## config.mk

```make
export PLATFORM = ihp-sg13g2
export DESIGN_NAME = glyph_tile_writer_flat
export DESIGN_NICKNAME = d
export VERILOG_FILES = /design/src/rtl/glyph_tile_writer_if.sv /design/src/rtl/glyph_tile_writer.sv /design/src/flat_wrapper.sv
export SDC_FILE = /design/constraint.sdc
export NUM_CORES = 1
export LEC_CHECK = 0
export BUFFER_PORTS_ARGS = -buffer_cell sg13g2_buf_2
export CORE_AREA = 22 22 130 133
export CTS_CLUSTER_SIZE = 4
export DETAILED_ROUTE_END_ITERATION = 16
export DIE_AREA = 0 0 152 155
export PLACE_DENSITY_LB_ADDON = 0.15
export SLEW_MARGIN = 5
export SYNTH_ARGS = -nofsm -noshare
export SYNTH_HDL_FRONTEND = slang
export SYNTH_SLANG_ARGS = --single-unit
export TNS_END_PERCENT = 50
```

## constraint.sdc

```tcl
create_clock -name pixel_clk_in -period 1.93 [get_ports pixel_clk_in]
set_clock_uncertainty 0.05 [all_clocks]
set_input_delay 0.0965 -clock pixel_clk_in [delete_from_list [all_inputs] [get_ports pixel_clk_in]]
set_output_delay 0.0965 -clock pixel_clk_in [all_outputs]
set_load 0.005 [all_outputs]
```

## src/rtl/glyph_tile_writer_if.sv

```systemverilog
// glyph_tile_writer_if: start/stream handshake and BRAM write port bundle (master = loader/tb, slave = writer)
interface glyph_tile_writer_if #(parameter int AW = 17);
  logic          start_in;
  logic [4:0]    letter_in;
  logic [7:0]    pix_data_in;
  logic          pix_valid_in;
  logic          pix_ready_out;
  logic [AW-1:0] bram_addr_out;
  logic [7:0]    bram_din_out;
  logic          bram_we_out;
  logic          busy_out;
  logic          done_out;
  logic          error_out;
  modport master (
    output start_in, letter_in, pix_data_in, pix_valid_in,
    input  pix_ready_out, bram_addr_out, bram_din_out, bram_we_out, busy_out, done_out, error_out
  );
  modport slave (
    input  start_in, letter_in, pix_data_in, pix_valid_in,
    output pix_ready_out, bram_addr_out, bram_din_out, bram_we_out, busy_out, done_out, error_out
  );
endinterface

```

## src/rtl/glyph_tile_writer.sv

```systemverilog
// glyph_tile_writer: streams one TILE_W x TILE_H letter tile into the atlas BRAM; ports: pixel_clk_in, rst_n_in, bus (start/letter, pixel valid/ready, BRAM write, busy/done/error)
module glyph_tile_writer #(
  parameter int WIDTH         = 256,
  parameter int HEIGHT        = 512,
  parameter int TILE_W        = 38,
  parameter int TILE_H        = 45,
  parameter int TILES_PER_ROW = 6
) (
  input logic               pixel_clk_in,
  input logic               rst_n_in,
  glyph_tile_writer_if.slave bus
);
  localparam int AW = $clog2(WIDTH * HEIGHT);
  localparam int XW = $clog2(TILE_W);
  localparam int YW = $clog2(TILE_H);
  typedef enum logic [1:0] {IDLE, BASE, STREAM} state_t;
  state_t        state_q;
  logic [4:0]    letter_q;
  logic [XW-1:0] x_q;
  logic [YW-1:0] y_q;
  logic [AW-1:0] row_q;
  logic [AW-1:0] idx, base_d;
  logic [AW-1:0] addr_q;
  logic [7:0]    din_q;
  logic          ready_q, we_q, busy_q, done_q, error_q;
  logic          hs, x_last, y_last, letter_ok;
  always_comb begin
    idx    = AW'(letter_q) - AW'(1);
    base_d = (idx / AW'(TILES_PER_ROW)) * AW'(TILE_H * WIDTH) + (idx % AW'(TILES_PER_ROW)) * AW'(TILE_W);
  end
  assign hs        = bus.pix_valid_in & ready_q;
  assign x_last    = x_q == XW'(TILE_W - 1);
  assign y_last    = y_q == YW'(TILE_H - 1);
  assign letter_ok = bus.letter_in != 5'd0 && bus.letter_in <= 5'd26;
  // row_q starts at the tile base and steps by WIDTH per tile row, so the pixel address is just row_q + x
  always_ff @(posedge pixel_clk_in or negedge rst_n_in) begin
    if (!rst_n_in) begin
      state_q  <= IDLE;
      letter_q <= '0;
      x_q      <= '0;
      y_q      <= '0;
      row_q    <= '0;
      addr_q   <= '0;
      din_q    <= '0;
      ready_q  <= 1'b0;
      we_q     <= 1'b0;
      busy_q   <= 1'b0;
      done_q   <= 1'b0;
      error_q  <= 1'b0;
    end else begin
      we_q    <= 1'b0;
      done_q  <= 1'b0;
      error_q <= 1'b0;
      case (state_q)
        IDLE: if (bus.start_in) begin
          if (letter_ok) begin
            letter_q <= bus.letter_in;
            busy_q   <= 1'b1;
            state_q  <= BASE;
          end else error_q <= 1'b1;
        end
        BASE: begin
          row_q   <= base_d;
          x_q     <= '0;
          y_q     <= '0;
          ready_q <= 1'b1;
          state_q <= STREAM;
        end
        STREAM: if (hs) begin
          we_q   <= 1'b1;
          addr_q <= row_q + AW'(x_q);
          din_q  <= bus.pix_data_in;
          if (x_last) begin
            x_q   <= '0;
            y_q   <= y_q + YW'(1);
            row_q <= row_q + AW'(WIDTH);
            if (y_last) begin
              state_q <= IDLE;
              ready_q <= 1'b0;
              busy_q  <= 1'b0;
              done_q  <= 1'b1;
            end
          end else x_q <= x_q + XW'(1);
        end
        default: state_q <= IDLE;
      endcase
    end
  end
  assign bus.pix_ready_out = ready_q;
  assign bus.bram_we_out   = we_q;
  assign bus.bram_addr_out = addr_q;
  assign bus.bram_din_out  = din_q;
  assign bus.busy_out      = busy_q;
  assign bus.done_out      = done_q;
  assign bus.error_out     = error_q;
endmodule

```

## src/flat_wrapper.sv

```systemverilog
// flat-port wrapper written by rule: the top's interface ports become plain ports
module glyph_tile_writer_flat 
#(
  parameter int WIDTH         = 256,
  parameter int HEIGHT        = 512,
  parameter int TILE_W        = 38,
  parameter int TILE_H        = 45,
  parameter int TILES_PER_ROW = 6
)
  (pixel_clk_in, rst_n_in, bus_start_in, bus_letter_in, bus_pix_data_in, bus_pix_valid_in, bus_pix_ready_out, bus_bram_addr_out, bus_bram_din_out, bus_bram_we_out, bus_busy_out, bus_done_out, bus_error_out);
  glyph_tile_writer_if #(.AW(17)) bus_i ();
  input logic pixel_clk_in;
  input logic rst_n_in;
  input wire logic [$bits(bus_i.start_in)-1:0] bus_start_in;
  input wire logic [$bits(bus_i.letter_in)-1:0] bus_letter_in;
  input wire logic [$bits(bus_i.pix_data_in)-1:0] bus_pix_data_in;
  input wire logic [$bits(bus_i.pix_valid_in)-1:0] bus_pix_valid_in;
  output wire logic [$bits(bus_i.pix_ready_out)-1:0] bus_pix_ready_out;
  output wire logic [$bits(bus_i.bram_addr_out)-1:0] bus_bram_addr_out;
  output wire logic [$bits(bus_i.bram_din_out)-1:0] bus_bram_din_out;
  output wire logic [$bits(bus_i.bram_we_out)-1:0] bus_bram_we_out;
  output wire logic [$bits(bus_i.busy_out)-1:0] bus_busy_out;
  output wire logic [$bits(bus_i.done_out)-1:0] bus_done_out;
  output wire logic [$bits(bus_i.error_out)-1:0] bus_error_out;
  assign bus_i.start_in = bus_start_in;
  assign bus_i.letter_in = bus_letter_in;
  assign bus_i.pix_data_in = bus_pix_data_in;
  assign bus_i.pix_valid_in = bus_pix_valid_in;
  assign bus_pix_ready_out = bus_i.pix_ready_out;
  assign bus_bram_addr_out = bus_i.bram_addr_out;
  assign bus_bram_din_out = bus_i.bram_din_out;
  assign bus_bram_we_out = bus_i.bram_we_out;
  assign bus_busy_out = bus_i.busy_out;
  assign bus_done_out = bus_i.done_out;
  assign bus_error_out = bus_i.error_out;
  glyph_tile_writer #(.WIDTH(WIDTH), .HEIGHT(HEIGHT), .TILE_W(TILE_W), .TILE_H(TILE_H), .TILES_PER_ROW(TILES_PER_ROW)) u_core (.pixel_clk_in(pixel_clk_in), .rst_n_in(rst_n_in), .bus(bus_i));
endmodule
```

---- After elaboration in Yosys (flattened, before gate mapping) ----
Cells that the tools add are included.
word-level totals
  register bits after elaboration ......... 66
  latch bits .............................. 0
  memory bits (writable) .................. 0
  ROM bits ................................ 0
  bits of input ports ..................... 17
  memories kept ........................... 0
operators by class
  add/subtract/negate cells ............... 6
  $mul .................................... 2
  divide/modulo/power cells ............... 2
  $lt $le $gt $ge ......................... 1
  eq/ne operators ......................... 9
  shift-type cells ........................ 0
  muxes and demuxes ....................... 31
  bitwise gates (word level) .............. 1
  reductions and logical operators ........ 12
operators with widths
  kind                   number
  $mux 17                2
  $pmux 17 s2            1
  $mux 6                 4
  $pmux 6 s2             2
  $add 17x17->17         1
  $add 17x6->17          1
  $add 17x9->17 const B  1
  $div 17x3->17 const B  1
  $mod 17x3->17 const B  1
  $mul 17x5->16 const B  1
  $mul 17x6->9 const B   1
  $mux 1                 14
  $add 6x1->6 const B    2
  $eq 6x6->1 const B     2
  $mux 2                 5
  $ne 2x1->1 const B     4
  $pmux 2 s3             1
  $reduce_and 3->1       2
  $reduce_and 6->1       1
  $sub 5x1->6 const B    1
  $le 5x5->1 const B     1
  $reduce_and 5->1       1
  $reduce_bool 5->1      1
  $pmux 1 s2             2
  9 further kinds        11

---- Longest topological paths before layout ----
Gate-level depths: netlist (run 1).
  depth in word-level cells ............... 5
  mapped depth ............................ 11

---- Worst setup path after synthesis (run 1) ----
Ideal clock, no wire load.
  path type ............................... register to register
  from .................................... reg u_core.row_q[10]
  to ...................................... reg u_core.addr_q[16] (netlist: u_core.bus.bram_addr_out[16])
  library setup time ...................... 0.126 ns
  data arrival time ....................... 1.130 ns
  path slack .............................. 0.624 ns
  cell stages (with the launch flop) ...... 10
  path buffers ............................ 3
  period minus slack after synthesis ...... 1.306 ns
  path through ............................ dfrbpq_1 buf_4 and4_1 buf_2 and3_1 buf_2 nand4_1 nor4_1 xnor2_1 o21ai_1
on the way
  word-level cells in the longest chain between the ends .. 1
RTL lines
  item                      RTL line                 RTL
  start: declaration        glyph_tile_writer.sv:21  logic [AW-1:0] row_q;
  start signal: assignment  glyph_tile_writer.sv:63  row_q <= base_d;
  start signal: assignment  glyph_tile_writer.sv:76  row_q <= row_q + AW'(WIDTH);
  $add 17x6->17             glyph_tile_writer.sv:71  addr_q <= row_q + AW'(x_q);
  end signal: assignment    glyph_tile_writer.sv:71
  end: declaration          glyph_tile_writer.sv:23  logic [AW-1:0] addr_q;
Every way passes these cells.
A chain may end at the register's enable or synchronous reset.

---- Final worst setup path (run 1) ----
  from .................................... reg u_core.state_q[1]
  to ...................................... reg u_core.row_q[14]
on the way
  word-level cells in the longest chain between the ends .. 3
  elaborated cells on any way between the ends .. 7
  classes of those cells .................. eq/ne (4); mux (1); reduce/logical (2)
RTL lines
  item                                                       RTL line                 RTL
  start: declaration                                         glyph_tile_writer.sv:17  state_t state_q;
  start signal: assignment                                   glyph_tile_writer.sv:38  state_q <= IDLE;
  start signal: assignment                                   glyph_tile_writer.sv:59  state_q <= BASE;
  start signal: assignment                                   glyph_tile_writer.sv:67  state_q <= STREAM;
  $eq 2x2->1 or $eq 2x1->1 (tied branches)                   glyph_tile_writer.sv:54  case (state_q)
  $ne 2x1->1 (no line) or $reduce_bool 2->1 (tied branches)  -
  $reduce_and 3->1 (no line)                                 -
Several ways; a longest one is shown, not always the timed one.

==> impl_metrics.yaml, run 1 <==
clock_tree:
  cts_resized: 0
  htree_levels: 4
  clk_pin_slew_ps: 30
  root_buffer: "buf_4"
  cts_setup_buffers: 0
  cts_sinks: 64
  ctsHoldBuffers: 15
  numCtsBuffers: 17
  clk_path_buf_depth: 2
  insertion_delay_ps: 330
  cts_tree: "done"
critical_path:
  required_ps: 2080
  cp-end-kind: "flip-flop"
  r2r_end: "u_core.row_q[14]$_DFFE_PN0P_"
  worstRegToRegCells: 7
  startpoint_type: "flip-flop"
  rrSetupSlack_ps: 440
  criticalPathCategory: "flip-flop to flip-flop"
  path_max_fanout: 8
  r2r_start: "u_core.state_q[1]$_DFFE_PN0P_"
  critPathArrivalTime_ps: 1630
yosys:
  syn_area_um2: 6770
  synth-seq-cells: 64
  synthTopCellsByCount: "dfrbpq_1 (64), o21ai_1 (55), nand2_1 (50)"
  synth_fp_nets: 443
  ys.flop_type: "dfrbpq_1"
  ys_seq_area_share_pct: 46.3
  yosysTopAreaCellShare_pct: 46.3
  ys_types: 31
  yosysWarnings: 1
  synth_area_leaders: "dfrbpq_1 (46%), o21ai_1 (7.4%), nand2_1 (5.4%)"
  yosysTopAreaCell: "dfrbpq_1"
  synth_area_per_cell_um2: 15.9
  synthCells: 426
  yosysMostFrequentCell: "dfrbpq_1"
place:
  dp_cells: 474
  pre_cts_slack_ps: 442
  place_congestion: 0.521
  dp_hpwl_mm: 9.06
  numPortBuffers: 46
grt:
  track_usage_pct: 7.14
  overflow: 0
  grt.metal2_usage_pct: 18.8
  globalRoutemetal3Util_pct: 10.8
  grt_start_max_net_pins: 17
  grt.busiest_layer: "Metal2"
  antenna_found_initial: 0
  grt_pass1_wl_mm: 19.6
  grt_pass1_vias: 3233
  grtUsagemetal4_pct: 0
timing:
  slew_viol_final: 0
  drv_fanout: 1
  period_share_pct: 76.9
  maxSlewHeadroom_pct: 90.3
  setup_viol: 0
  hold_violations: 0
  max_freq_mhz: 673
  tightest_slew_ps: 243
  rsz0062_at_grt: "no"
  fin_tns_setup_ps: 0
  postLayoutSetupSlackWorst_ps: 445
  period_minus_slack_ps: 1490
detailed_routing:
  drc: 0
  drt_first_iter_violations: 170
  num_vias: 3195
  routed_via_density: 6.31
  ant_nets: 0
  drt-wirelength-per-cell_um: 23.8
  wirelength_mm: 12.0
  dr.pass1.iters: 4
power:
  peakVddDrop_mv: 9.47
  power_w: 0.00549
  powerDensity_nw_per_um2: 709
  p_leak_nw: 300
finish:
  fillers: 592
  nets: 525
  drive_gt1_share_pct: 14.0
  synthToLayoutAreaGrowth_pct: 14.4
  final_util_pct: 65.7
  stdcell_count: 506
  num_antenna_cells: 0
floorplanning:
  die_w_um: 152
  die_h_um: 155
  dieArea_um2: 23600
  core_um2: 11800
  io_pins: 47
  num_rows: 29
  taps: 0
  start_util_pct: 57.5
worst_hold_path:
  worstHoldStart: "bus_pix_valid_in"
  hold_class: "input port to flip-flop"
  hold_end: "u_core.bus.done_out$_DFF_PN0_"
  whs_path_depth: 4
outcome:
  violations: "max-fanout violations"
  outcome: "finished with violations"
job:
  drv_cap: 0
==> flip-flops by register name, summed over array words and instances (netlist names), 2 cells and up <==
register	flops
u_core.x_q	6
u_core.row_q	15
u_core.bus.bram_addr_out	17
u_core.bus.bram_din_out	8
u_core.y_q	6
u_core.state_q	2
u_core.letter_q	5
==> power breakdown <==
part	internal [W]	total, W	switching [W]
Clock	0.000623	0.000973	0.000350
Combinational	0.000831	0.00177	0.000941
Sequential	0.00246	0.00275	0.000286
Total	0.00392	0.00549	0.00158
==> cell type report <==
| cell class | count | area, um2 | share of cell area [%] |
|---|---|---|---|
| sequential | 64 | 3140 | 40.5 |
| multi-input combinational | 301 | 3120 | 40.3 |
| timing repair buffer | 102 | 962 | 12.4 |
| clock buffer | 17 | 392 | 5.06 |
| inverter | 22 | 132 | 1.71 |
==> kinds of logic after synthesis <==
family | synth area share [%]
buffers and inverters | 7.56
multiplexers | 5.09
XOR/XNOR | 6.65
AO/OA/AOI/OAI | 13.9
AND/OR/NAND/NOR | 20.5
flip-flops | 46.3
==> through the flow <==
| step | area [um2] | hold WS (ps) |
|---|---|---|
| after CTS | 7750 | 36.8 |
| after detailed placement | 7110 | 226 |
| final | 7750 | 37.1 |
| after floorplan | 6770 | 142 |
| after global routing | 7750 | 31.5 |
| after global placement | 7110 | 221 |
==> layer usage <==
layer | routed length (um) | part of all wire, %
Metal4 | 302 | 2.5
Metal5 | 14 | 0.12
Metal3 | 5200 | 43
Metal2 | 6520 | 54
==> cell usage in the layout (no fill, tap or decap), drive strengths merged <==
| master | n |
|---|---|
| nand3 | 11 |
| a221oi | 4 |
| and2 | 10 |
| buf | 104 |
| nand4 | 8 |
| and4 | 1 |
| or2 | 1 |
| and3 | 4 |
| nor4 | 12 |
| a22oi | 9 |
| o21ai | 55 |
| xor2 | 7 |
| nand3b | 3 |
| a21oi | 19 |
| inv | 22 |
| nor3 | 8 |
| a21o | 9 |
| nand2b | 11 |
| nor2b | 9 |
| nand2 | 50 |
| xnor2 | 24 |
| dfrbpq | 64 |
| dlygate4sd3 | 15 |
| mux2 | 19 |
| nor2 | 27 |
==> worst max-delay path by stage <==
stage                                          endpoint  cells past startpoint                     startpoint
2_1_floorplan  u_core.bus.bram_addr_out[16]$_DFFE_PN0P_                      9   u_core.row_q[10]$_DFFE_PN0P_
3_3_place_gp    u_core.bus.bram_addr_out[8]$_DFFE_PN0P_                      7    u_core.row_q[5]$_DFFE_PN0P_
3_5_place_dp   u_core.bus.bram_addr_out[12]$_DFFE_PN0P_                      6  u_core.state_q[1]$_DFFE_PN0P_
4_1_cts        u_core.bus.bram_addr_out[12]$_DFFE_PN0P_                      6  u_core.state_q[1]$_DFFE_PN0P_
5_1_grt        u_core.bus.bram_addr_out[12]$_DFFE_PN0P_                      6  u_core.state_q[1]$_DFFE_PN0P_
6_report                   u_core.row_q[14]$_DFFE_PN0P_                      7  u_core.state_q[1]$_DFFE_PN0P_
==> worst max-delay path, cell delays in order (launching register included) <==
cell      delay [ps]
dfrbpq_1         270
nor2b_1          160
nand2_1          220
inv_8             70
a21o_1           220
buf_1            200
o21ai_1           80
a22oi_1           90
Note: power is estimated with default switching activity, not from simulation.
==> run 2, diff against run 1 <==
ABC_AREA = 1   (was default)
clock period = 1.3 ns   (was 1.93 ns; I/O delays follow)
==> run 2 against run 1 <==
Effect of this change:
- power up 61%
- sequential share of layout area down 0.78 points
- critical endpoint unchanged
- global-route usage down 0.30 points
- count of clock-buffer cells in the layout up 15
- fmax up 4.3%
- first-iteration DRC count down 14%
- highest routed layer is now Metal4
- clock power up 70%
- the run ends with max-fanout violations, negative setup slack unresolved
- synthesized cell count down 9.2%
- flip-flop and latch count unchanged
==> impl_metrics.yaml, run 2 <==
clock_tree:
  insertion_delay_ps: 330
  htree_levels: 4
  clk_path_buf_depth: 2
  cts_tree: "done"
  numCtsBuffers: 17
  cts_sinks: 64
  clk_pin_slew_ps: 30
  root_buffer: "buf_4"
timing:
  holdWs_ps: 241
  period_minus_slack_ps: 1420
  slew_viol_final: 0
  hold_violations: 0
  postLayoutSetupSlackWorst_ps: -124
  tightest_slew_ps: 240
  maxSlewHeadroom_pct: 90.4
  period_share_pct: 110
  rsz0062_at_grt: "yes"
  setup_viol: 12
  max_freq_mhz: 702
  drv_fanout: 1
critical_path:
  r2r_start: "u_core.letter_q[0]$_DFFE_PN0P_"
  cp_slowest_cell: "dfrbpq_2"
  required_ps: 1460
  startpoint_type: "flip-flop"
  criticalPathCategory: "flip-flop to flip-flop"
  cpPeakStageDelay_ps: 190
  rrSetupSlack_ps: -120
  cp-end-kind: "flip-flop"
  critPathArrivalTime_ps: 1580
  path_cells: "nor2_2 > nand3_1 > buf_2 > nand2_2 > nand2_2 > nand3_1 > nand3_1 > nand2_2 > nand3_1 > a21oi_1 > nor2_1 > nor2_1"
  r2r_end: "u_core.row_q[14]$_DFFE_PN0P_"
  crit_top_cell: "nand3_1"
  worstRegToRegCells: 12
  cp-startpoint: "u_core.letter_q[0]$_DFFE_PN0P_"
  path_max_fanout: 5
place:
  pre_cts_slack_ps: -90.0
  numPortBuffers: 46
  dp_hpwl_mm: 8.33
  place_congestion: 0.543
  placed_area_um2: 6870
grt:
  globalRoutemetal3Util_pct: 10.7
  track_usage_pct: 6.84
  grt.metal2_usage_pct: 17.5
  overflow: 0
  antenna_found_initial: 0
  grtUsagemetal4_pct: 0.0991
  grt.busiest_layer: "Metal2"
  grt_pass1_wl_mm: 18.4
  grt_pass1_vias: 3137
  grt_start_max_net_pins: 17
finish:
  nets: 568
  mostFrequentLayoutCells: "buf_1 (89), buf_2 (57), dfrbpq_1 (56), nor2_1 (52), inv_1 (43)"
  synthToLayoutAreaGrowth_pct: 33.4
  largest_reg_flops: 17
  num_antenna_cells: 0
  fillers: 618
  stdcell_area_um2: 7930
  drive_gt1_share_pct: 23.8
  layout_commonest_cell: "buf_1"
floorplanning:
  io_pins: 47
  die_h_um: 155
  taps: 0
  num_rows: 29
  dieArea_um2: 23600
  start_util_pct: 50.5
  core_um2: 11800
  die_w_um: 152
detailed_routing:
  dr.pass1.iters: 4
  routed_via_density: 5.29
  num_vias: 2983
  drt_first_iter_violations: 146
  wirelength_mm: 11.2
  drc: 0
  drt-wirelength-per-cell_um: 19.9
  ant_nets: 0
power:
  p_leak_nw: 288
  power_w: 0.00882
  peakVddDrop_mv: 20.5
  powerDensity_nw_per_um2: 1110
worst_hold_path:
  hold_end: "u_core.bus.bram_din_out[6]$_DFFE_PN0P_"
  worstHoldStart: "bus_pix_data_in[6]"
  hold_class: "input port to flip-flop"
  whs_path_depth: 3
yosys:
  yosysTopAreaCellShare_pct: 52.7
  yosysMostFrequentCell: "dfrbpq_1"
  synth_area_leaders: "dfrbpq_1 (53%), nor2_1 (7.0%), nand2_1 (6.6%)"
  synth_area_per_cell_um2: 15.4
  yosysWarnings: 1
  syn_area_um2: 5950
  synth_fp_nets: 404
  ys_seq_area_share_pct: 52.7
  yosysTopAreaCell: "dfrbpq_1"
  synthCells: 387
  synth-seq-cells: 64
  synthTopCellsByCount: "dfrbpq_1 (64), nor2_1 (57), nand2_1 (54)"
  ys.flop_type: "dfrbpq_1"
  ys_types: 29
outcome:
  violations: "max-fanout violations, negative setup slack"
  outcome: "finished with violations"
job:
  drv_cap: 0
run 2: worst max-delay path by stage:
| stage | endpoint | slack, ps | depth (start not counted) |
|---|---|---|---|
| final | u_core.row_q[14]$_DFFE_PN0P_ | -120 | 12 |
| after global routing | u_core.row_q[13]$_DFFE_PN0P_ | -280 | 12 |
| after CTS | u_core.row_q[14]$_DFFE_PN0P_ | -80 | 11 |
| after detailed placement | u_core.row_q[11]$_DFFE_PN0P_ | -90 | 11 |
| after global placement | u_core.row_q[13]$_DFFE_PN0P_ | -30 | 10 |
| after floorplan | u_core.bus.bram_addr_out[14]$_DFFE_PN0P_ | 4 | 12 |
run 2: area by class of cell:
type,instances,area (um2),area share [%]
clock buffer,32,501,6.31
inverter,49,285,3.59
multi-input combinational,265,2560,32.3
sequential,64,3150,39.7
timing repair buffer,154,1440,18.1
run 2: stage by stage:
step,util (%),std cells,TNS [ps]
4_1_cts,65.7,553,-528
3_5_place_dp,58.3,500,-822
5_1_grt,67.3,564,-3060
3_3_place_gp,58.3,500,-148
2_1_floorplan,-,387,0
6_report,67.3,564,-1140
run 2: worst max-delay path: cells and delay by family, from the launching register on:
kind	cells	cell delay, ps
AOI/OAI and AO/OA	1	90
buffers and inverters	1	120
DFF	1	190
and+or+nand+nor	10	850
run 2: metal layers:
metal	vias up	wire length (um)
Metal1	1652	-
Metal2	1290	5990
Metal3	41	4980
Metal4	0	234
Metal5	-	0
run 2: repair_timing:
action,in CTS,in global routing
pin swaps,6,14
setup buffers,3,11
endpoints found under the setup margin,20,34
endpoints found under the hold margin,18,0
resized for setup,14,32
hold buffers,18,0
run 2: power breakdown:
part / switching (W) / internal, W
clock network: 0.000591 / 0.00105
registers: 0.000295 / 0.00376
logic: 0.00170 / 0.00141
run 2: cells by family (layout without fill, tap and decap cells):
logic type / Yosys count / after routing / synth area share [%]
simple gates: 167 / 167 / 22.7
compound gates: 74 / 74 / 12.0
flops: 64 / 64 / 52.7
buf+inv: 58 / 235 / 6.34
xor+xnor: 16 / 16 / 3.90
mux: 8 / 8 / 2.44
